**config.mk**
```make
export PLATFORM = asap7
export DESIGN_NAME = timebase_shift_sequencer
export DESIGN_NICKNAME = d
export VERILOG_FILES = /design/src/rtl/timebase_shift_sequencer.sv
export SDC_FILE = /design/constraint.sdc
export NUM_CORES = 1
export LEC_CHECK = 0
export ABC_AREA = 1
export BUFFER_PORTS_ARGS = -buffer_cell BUFx2_ASAP7_75t_R
export CORE_AREA = 1.2 1.2 18.6 18.8
export CORNER = TC
export DETAILED_ROUTE_END_ITERATION = 6
export DIE_AREA = 0 0 19.8 20
export GPL_TIMING_DRIVEN = 0
export HOLD_SLACK_MARGIN = 12.0
export PLACE_DENSITY = 0.73
export SYNTH_ARGS = -nofsm -noshare
export SYNTH_HDL_FRONTEND = slang
export SYNTH_SLANG_ARGS = --single-unit
```
**constraint.sdc**
```tcl
# times in ps, capacitances in fF
create_clock -name clockIn -period 717 [get_ports clockIn]
set_input_delay 179.25 -clock clockIn [delete_from_list [all_inputs] [get_ports clockIn]]
set_output_delay 179.25 -clock clockIn [all_outputs]
set_load 5 [all_outputs]
```
**src/rtl/timebase_shift_sequencer.sv**
```systemverilog
// timebase_shift_sequencer: phase-staggered start-up of N PWM timebase counter enables
//   clockIn, reset       : clock, asynchronous active-high reset
//   start, stop          : sequence start (IDLE only) / abort (any non-IDLE state, wins over start)
//   delay_wr_en/addr/data: shadow delay register write port, takes effect on the next start
//   enable_out           : registered per-channel counter enables
//   busy, all_running    : state != IDLE, state == RUN
module timebase_shift_sequencer #(
    parameter int N_CHANNELS    = 4,
    parameter int COUNTER_WIDTH = 16,
    parameter int ADDR_WIDTH    = 2
) (
    input  logic                     clockIn,
    input  logic                     reset,
    input  logic                     start,
    input  logic                     stop,
    input  logic                     delay_wr_en,
    input  logic [ADDR_WIDTH-1:0]    delay_wr_addr,
    input  logic [COUNTER_WIDTH-1:0] delay_wr_data,
    output logic [N_CHANNELS-1:0]    enable_out,
    output logic                     busy,
    output logic                     all_running
);
    typedef enum logic [1:0] {IDLE, LOAD, DELAY, RUN} state_t;
    state_t state;
    logic [COUNTER_WIDTH-1:0] shadow [N_CHANNELS];
    logic [COUNTER_WIDTH-1:0] active [N_CHANNELS];
    logic [COUNTER_WIDTH-1:0] cnt [N_CHANNELS];
    assign busy = state != IDLE;
    assign all_running = state == RUN;
    always_ff @(posedge clockIn or posedge reset) begin
        if (reset) begin
            for (int i = 0; i < N_CHANNELS; i++) shadow[i] <= '0;
        end else if (delay_wr_en && int'(delay_wr_addr) < N_CHANNELS) begin
            shadow[delay_wr_addr] <= delay_wr_data;
        end
    end
    always_ff @(posedge clockIn or posedge reset) begin
        if (reset) begin
            state <= IDLE;
            enable_out <= '0;
            for (int i = 0; i < N_CHANNELS; i++) begin
                active[i] <= '0;
                cnt[i] <= '0;
            end
        end else if (state != IDLE && stop) begin
            state <= IDLE;
            enable_out <= '0;
            for (int i = 0; i < N_CHANNELS; i++) cnt[i] <= '0;
        end else if (state == IDLE) begin
            enable_out <= '0;
            if (start && !stop) begin
                active <= shadow;
                state <= LOAD;
            end
        end else if (state == LOAD) begin
            cnt <= active;
            state <= DELAY;
        end else if (state == DELAY) begin
            if (&enable_out) state <= RUN;
            for (int i = 0; i < N_CHANNELS; i++) begin
                if (!enable_out[i]) begin
                    if (cnt[i] != '0) cnt[i] <= cnt[i] - COUNTER_WIDTH'(1);
                    else enable_out[i] <= 1'b1;
                end
            end
        end
    end
endmodule

```
**asap7_excerpts/config.mk**
```make
# Excerpt of asap7/config.mk
# The design's config.mk overrides what is set with ?=.
export DONT_USE_CELLS          = *x1p*_ASAP7* *xp*_ASAP7*
export DONT_USE_CELLS          += SDF* ICG*
export IO_PLACER_H             ?= M4
export IO_PLACER_V             ?= M5
export PLACE_DENSITY ?= 0.60
export MIN_ROUTING_LAYER       ?= M2
export MIN_CLK_ROUTING_LAYER   ?= M4
export MAX_ROUTING_LAYER       ?= M7
```
**asap7_excerpts/tech.lef**
```lef
# Excerpt of asap7/lef/asap7_tech_1x_201209.lef
LAYER M2
  TYPE ROUTING ;
  DIRECTION HORIZONTAL ;
  WIDTH 0.018 ;
  PITCH 0.045 0.036 ;
END M2
LAYER M3
  TYPE ROUTING ;
  DIRECTION VERTICAL ;
  PITCH 0.036 ;
  WIDTH 0.018 ;
END M3
LAYER M4
  TYPE ROUTING ;
  DIRECTION HORIZONTAL ;
  PITCH 0.048 ;
  WIDTH 0.024 ;
END M4
LAYER M5
  TYPE ROUTING ;
  DIRECTION VERTICAL ;
  PITCH 0.048 ;
  WIDTH 0.024 ;
END M5
LAYER M6
  TYPE ROUTING ;
  DIRECTION HORIZONTAL ;
  PITCH 0.064 ;
  WIDTH 0.032 ;
END M6
LAYER M7
  TYPE ROUTING ;
  DIRECTION VERTICAL ;
  PITCH 0.064 ;
  WIDTH 0.032 ;
  TYPE ROUTING ;
  DIRECTION VERTICAL ;
END M7
# Excerpt of asap7/lef/asap7sc7p5t_28_R_1x_220121a.lef
SITE asap7sc7p5t
  CLASS CORE ;
  SIZE 0.054 BY 0.270 ;
END asap7sc7p5t
```
**asap7_excerpts/setRC.tcl**
```tcl
# Excerpt of asap7/setRC.tcl
# kohm/um and fF/um, for estimates until the routed wires are extracted.
set_layer_rc -layer M2 -resistance 4.62311E-02 -capacitance 1.84542E-01
set_layer_rc -layer M3 -resistance 3.63251E-02 -capacitance 1.53955E-01
set_layer_rc -layer M4 -resistance 2.03083E-02 -capacitance 1.89434E-01
set_layer_rc -layer M5 -resistance 1.93005E-02 -capacitance 1.71593E-01
set_layer_rc -layer M6 -resistance 1.18619E-02 -capacitance 1.76146E-01
set_layer_rc -layer M7 -resistance 1.25311E-02 -capacitance 1.47030E-01
set_wire_rc -signal -resistance 3.23151E-02 -capacitance 1.73323E-01
set_wire_rc -clock -resistance 5.13971E-02 -capacitance 1.44549E-01
```
**asap7_excerpts/cells.lib**
```liberty
/* An excerpt, not the whole library; the values are those that the flow read. Cells: for some kinds
   of gate, the type with the most total area after synthesis. It also covers part of the worst
   setup path after layout. Delay tables are given for some arcs of that path. The other tables are
   samples, cut to their first index points. Units and nominal conditions, the same in each file,
   are given once. Other cells, attributes and tables are omitted. */
/* asap7/lib/NLDM/asap7sc7p5t_INVBUF_RVT_TT_nldm_220122.lib.gz */
library (asap7sc7p5t_INVBUF_RVT_TT_nldm_211120) {
  delay_model : table_lookup;
  capacitive_load_unit (1,ff);
  leakage_power_unit : "1pW";
  time_unit : "1ps";
  voltage_unit : "1V";
  nom_temperature : 25;
  nom_voltage : 0.7;
  operating_conditions (PVT_0P7V_25C) {
    process : 1;
    temperature : 25;
    voltage : 0.7;
  }
  lu_table_template (delay_template_7x7_x1) {
    variable_1 : input_net_transition;
    variable_2 : total_output_net_capacitance;
  }
  cell (BUFx2_ASAP7_75t_R) {
    area : 0.0729;
    pin (Y) {
      direction : output;
      function : "A";
      timing () {
        related_pin : "A";
        timing_sense : positive_unate;
        timing_type : combinational;
        cell_fall (delay_template_7x7_x1) {
          index_1 ("5, 10, 20, 40, 80, 160, 320");
          index_2 ("1.44, 2.88, 5.76, 11.52, 23.04, 46.08, 92.16");
          values ( \
            "18.469, 21.5177, 26.7805, 36.4587, 55.2937, 92.8053, 167.651", \
            "20.1543, 23.2247, 28.4881, 38.1668, 57.0363, 94.5265, 169.396", \
            "23.8343, 26.8191, 32.0155, 41.7962, 60.6564, 98.2173, 173.081", \
            "30.2713, 33.4216, 38.7057, 48.4234, 67.1997, 104.667, 179.54", \
            "39.1506, 42.5447, 48.1008, 57.9234, 76.8625, 114.324, 189.127", \
            "51.4428, 55.2048, 61.1634, 71.2342, 90.1515, 127.804, 202.553", \
            "67.8243, 72.1925, 78.8022, 89.4095, 108.375, 145.638, 220.33" \
          );
        }
      }
    }
    pin (A) {
      direction : input;
      capacitance : 0.534279;
    }
  }
}
/* asap7/lib/NLDM/asap7sc7p5t_OA_RVT_TT_nldm_211120.lib.gz */
library (asap7sc7p5t_OA_RVT_TT_nldm_211120) {
  cell (OAI21x1_ASAP7_75t_R) {
    area : 0.11664;
    leakage_power () {
      value : 140.085;
    }
    pin (Y) {
      direction : output;
      function : "(!A1 * !A2) + (!B)";
    }
    pin (A1) {
      direction : input;
      capacitance : 1.1124;
    }
    pin (A2) {
      direction : input;
      capacitance : 0.952497;
    }
    pin (B) {
      direction : input;
      capacitance : 1.25069;
    }
  }
}
/* asap7/lib/NLDM/asap7sc7p5t_SEQ_RVT_TT_nldm_220123.lib */
library (asap7sc7p5t_SEQ_RVT_TT_nldm_220123) {
  lu_table_template (delay_template_7x7) {
    variable_1 : input_net_transition;
    variable_2 : total_output_net_capacitance;
  }
  power_lut_template (passive_power_template_7x1) {
    variable_1 : input_transition_time;
  }
  cell (DFFASRHQNx1_ASAP7_75t_R) {
    area : 0.37908;
    leakage_power () {
      value : 288.555;
    }
    pin (QN) {
      direction : output;
      function : "IQN";
      timing () {
        related_pin : "CLK";
        timing_sense : non_unate;
        timing_type : rising_edge;
        cell_rise (delay_template_7x7) {
          index_1 ("5, 10, 20, 40, 80, 160, 320");
          index_2 ("0.72, 1.44, 2.88, 5.76, 11.52, 23.04, 46.08");
          values ( \
            "51.286, 56.4726, 65.0016, 79.1087, 103.387, 149.391, 240.437", \
            "53.0107, 58.1956, 66.7304, 80.8384, 105.117, 151.12, 242.151", \
            "56.3661, 61.5683, 70.0939, 84.197, 108.496, 154.343, 245.679", \
            "61.9452, 67.1315, 75.668, 89.7751, 114.05, 160.054, 251.087", \
            "69.8395, 75.034, 83.5705, 97.6775, 121.97, 167.944, 259.157", \
            "80.5917, 85.7686, 94.3048, 108.414, 132.658, 178.637, 269.669", \
            "94.6007, 99.7828, 108.309, 122.414, 146.703, 192.672, 283.54" \
          );
        }
      }
    }
    pin (CLK) {
      direction : input;
      capacitance : 0.462899;
      internal_power () {
        when : "(!D * !RESETN * !SETN * !QN)";
        rise_power (passive_power_template_7x1) {
          index_1 ("5, 10");
          values ( \
            "0.267014, 0.264108" \
          );
        }
      }
    }
    pin (D) {
      direction : input;
      capacitance : 0.561679;
    }
    pin (RESETN) {
      direction : input;
      capacitance : 0.73979;
    }
    pin (SETN) {
      direction : input;
      capacitance : 1.07945;
    }
    ff (IQN,IQNN) {
      clear : "!SETN";
      clocked_on : "CLK";
      next_state : "!D";
      preset : "!RESETN";
    }
  }
}
/* asap7/lib/NLDM/asap7sc7p5t_SIMPLE_RVT_TT_nldm_211120.lib.gz */
library (asap7sc7p5t_SIMPLE_RVT_TT_nldm_211120) {
  cell (NOR2x1_ASAP7_75t_R) {
    area : 0.08748;
    leakage_power () {
      value : 82.0628;
    }
    pin (Y) {
      direction : output;
      function : "(!A * !B)";
    }
    pin (A) {
      direction : input;
      capacitance : 1.00136;
    }
    pin (B) {
      direction : input;
      capacitance : 1.01718;
    }
  }
}
```
# The excerpt's cells in the synthesized netlist
# synth_cells_by_type
cell_type	count	area_um2
DFFASRHQNx1	198	75.058
NOR2x1	191	16.709
OAI21x1	126	14.697
BUFx2	45	3.280
other types (24)	626	53.931
all cells	1186	163.675

# Worst setup path after layout, arc by arc
# With extracted wires. A load is pins plus wire; the timer also models wire resistance, so a delay can differ from the table's value at that load.
# layout_launch
path_type	reg-to-output
launch_clk_at_ps	86.7
# layout_path_arcs
cell_type	arc	edges	input_wire_delay_ps	in_slew_ps	load_cap_fF	arc_delay_ps	t_out_ps
DFFASRHQNx1	CLK to QN	rise to rise	0.0	19.2	4.31	76.5	163.3
BUFx2	A to Y	rise to rise	0.4	53.3	7.36	42.3	206.0
NOR2x1	A to Y	rise to fall	0.8	38.4	1.08	19.6	226.4
BUFx2	A to Y	fall to fall	0.2	19.2	5.21	30.4	257.0
# layout_path_end
arrival_ps	257.5
required_time_ps	537.8
setup_slack_ps	280.2

==> summary.md <==
| Metric | Value |
|---|---|
| Register area share after synthesis | `0.4586` |
| Min-delay src | `cnt[8]$_DFFE_PP0P_` |
| HPWL after DPL | `2505 µm` |
| Max-Cap Viols | `0` |
| VDD IR-drop max | `3.009 mV` |
| Initial core utilization | `0.5464` |
| Area contributors post-synth | `DFFASRHQNx1, NOR2x1, OAI21x1, AO21x1, NAND2x1` |
| Sink Count | `198` |
| Req. time, crit path | `538 ps` |
| Post-route insts no fill | `1,572` |
| GRT Util Overall | `0.1015` |
| Commonest cells after routing, fill and taps aside | `DFFASRHQNx1, TIEHIx1, NOR2x1` |
| Sequential share of power | `0.333` |
| Io pins | `29` |
| Core area | `299.5 µm²` |
| Final setup vio count | `0` |
| # hold bufs at CTS | `0` |
| Final wirelength | `3270 µm` |
| Worst path slowest cell | `DFFASRHQNx1` |
| Final Core Density | `0.6170` |
| Worst Setup SP | `state[1]$_DFFE_PP0P_` |
| N_diodes | `0` |
| FF+latch count, synth | `198` |
| Post-synth cell types | `28` |
| Status | `complete, no violations` |
| RSZ-0062 raised after global routing | `no` |
| Synth Area per Inst | `0.1380 µm²` |
| Setup crit start kind | `flip-flop` |
| Fin crit period | `436.8 ps` |
| H-Tree Depth | `4` |
| Hold Crit Class | `reg2reg` |
| Vias | `10,890` |
| Pwr Total | `1671 µW` |
| DR DRC count | `0` |
| # rows | `64` |
| CTS Buffer Depth | `2` |
| CTS resizes | `0` |
| Final Hold Vio Count | `0` |
| FILL cells | `1,667` |
| CP max FO | `10` |
| WP buf/inv | `2` |
| Leak | `0.1155 µW` |
| Largest net degree at the start of global routing | `75` |
| Critical path class | `reg2out` |
| DIE WIDTH | `19.80 µm` |
| Chip height | `20 µm` |
| Clock power share | `0.149` |
| Share of cells above drive strength 1 | `0.1627` |
| FF-to-FF Start | `cnt[16]$_DFFE_PP0P_` |
| Sw Pwr | `744.6 µW` |
| First-pass GRT wire length | `5122 µm` |
| Port Buffers | `28` |
| CP Cell Sequence | `BUFx2, NOR2x1, BUFx2` |
| Hold slack | `61.52 ps` |
| Comb pwr share | `0.518` |
| Antenna Nets Post-Route | `0` |
| Max Slew Vio Count | `0` |
| PwrDens | `9041 nW/µm²` |
| Synthesized cell area | `163.7 µm²` |
| Most used cell, CP | `BUFx2` |
| CTS buffer count | `17` |
| Slew @ Worst Pin | `148.0 ps` |
| Die area | `396.0 µm²` |
| Post CTS Setup Buffer Count | `0` |
| Drt first pass iters | `4` |
| Yosys top cell area share | `0.4586` |
| CP delay by family, top | `flip-flops` |
| TritonCTS clock tree | `built` |
| Ys Warns | `1` |
| Gate Count Post-Synth | `1,186` |
| Placed Instances | `1,541` |
| Crit path arrival time | `258 ps` |
| Final GP Congestion | `0.5628` |
| Clk root buf | `BUFx4` |
| Number of global-route vias before repair | `9,503` |
| Fin crit share | `0.6092` |
| Max Fclk | `2.289 GHz` |
| Worst skew pair latency | `89 ps` |
| Clock transition at the registers of the reported paths | `19 ps` |
| Clock Skews | `7.125 ps` |
| Cell Int Power | `926.2 µW` |
| Wire length per cell | `2.080 µm` |
| Area Overhead vs Synth | `12.92%` |
| Total gr overflow | `0` |
| 1st-iter DRT viols | `289` |
| CP endpoint kind | `output port` |
| Crit path largest cell delay | `77 ps` |
| Cell taking the most area after synthesis | `DFFASRHQNx1` |
| Nets | `1,455` |
| Post-DR vias/cell | `6.929` |
| Setup TNS | `0 ps` |
| Net Sw Frac | `0.4456` |
| Slew headroom | `0.5374` |
==> cell families (layout without fill, tap and decap cells) <==
| kind of cell | Yosys count | in the layout | share of synthesized area |
|---|---|---|---|
| AO/OA/AOI/OAI | 359 | 359 | 0.2266 |
| XOR/XNOR | 28 | 28 | 0.02744 |
| other | 1 | 198 | 0.0002672 |
| flip-flops | 198 | 198 | 0.4586 |
| AND/OR/NAND/NOR | 401 | 401 | 0.2208 |
| buffers and inverters | 199 | 260 | 0.06627 |
==> per-layer routing <==
metal  track usage  wire, µm
M7               0         0
M6               0         0
M5         0.01281        25
M4         0.02076       348
M3          0.1937      1577
M2          0.2715      1318
==> flip-flops by register name, summed over array words and instances (netlist names) <==
name	cells
enable_out	4
state	2
shadow	64
cnt	64
active	64
==> cell usage after synthesis <==
cell	instances
TIEHIx1	1
AO21x1	147
OA21x2	35
AOI21x1	43
NOR2x2	5
OR4x1	1
NAND3x1	2
AND3x1	13
DFFASRHQNx1	198
OAI21x1	126
BUFx3	9
BUFx12f	1
NAND2x1	143
OA211x2	4
OR3x1	2
INVx2	1
AND2x2	34
NOR3x1	2
NOR2x1	191
AO21x2	1
BUFx2	45
XOR2x2	28
NAND2x2	7
BUFx6f	2
INVx1	141
AO221x1	1
AND2x4	1
AO32x1	2
==> power groups by stage <==
stage / combinational, µW / sequential (µW) / clock, µW
2_1_floorplan: 769 / 550 / 0
3_3_place_gp: 850 / 565 / 0
3_5_place_dp: 862 / 564 / 0
4_1_cts: 864 / 557 / 251
5_1_grt: 910 / 564 / 260
6_report: 865 / 557 / 249
==> final cells by class <==
cell class / count / area [µm²] / area share
multi-input combinational: 788 / 77.73 / 0.4206
timing repair buffer: 30 / 2.916 / 0.01578
tie: 198 / 8.661 / 0.04686
clock inverter: 12 / 2.158 / 0.01168
tap: 128 / 3.732 / 0.02020
clock buffer: 19 / 3.645 / 0.01972
sequential: 198 / 75.06 / 0.4061
inverter: 142 / 6.299 / 0.03408
buffer: 57 / 4.622 / 0.02501
==> per-stage QoR <==
step           cell area [µm²]  worst slack [ps]
2_1_floorplan            172.3             275.0
3_3_place_gp             178.1             164.1
3_5_place_dp             179.0             254.6
4_1_cts                  184.8             278.6
5_1_grt                  184.8             268.9
6_report                 184.8             280.2
==> final timing paths <==
path | end | slack [ps] | cells after the start
max | all_running | 280 | 3
min | cnt[8]$_DFFE_PP0P_ | 62 | 1
max reg2reg | cnt[20]$_DFFE_PP0P_ | 364 | 8
min reg2reg | cnt[8]$_DFFE_PP0P_ | 62 | 1
max in group asynchronous | cnt[45]$_DFFE_PP0P_ | 445 | 4
min in group asynchronous | shadow[30]$_DFFE_PP0P_ | 109 | 2
(Power assumes the default switching activity.)
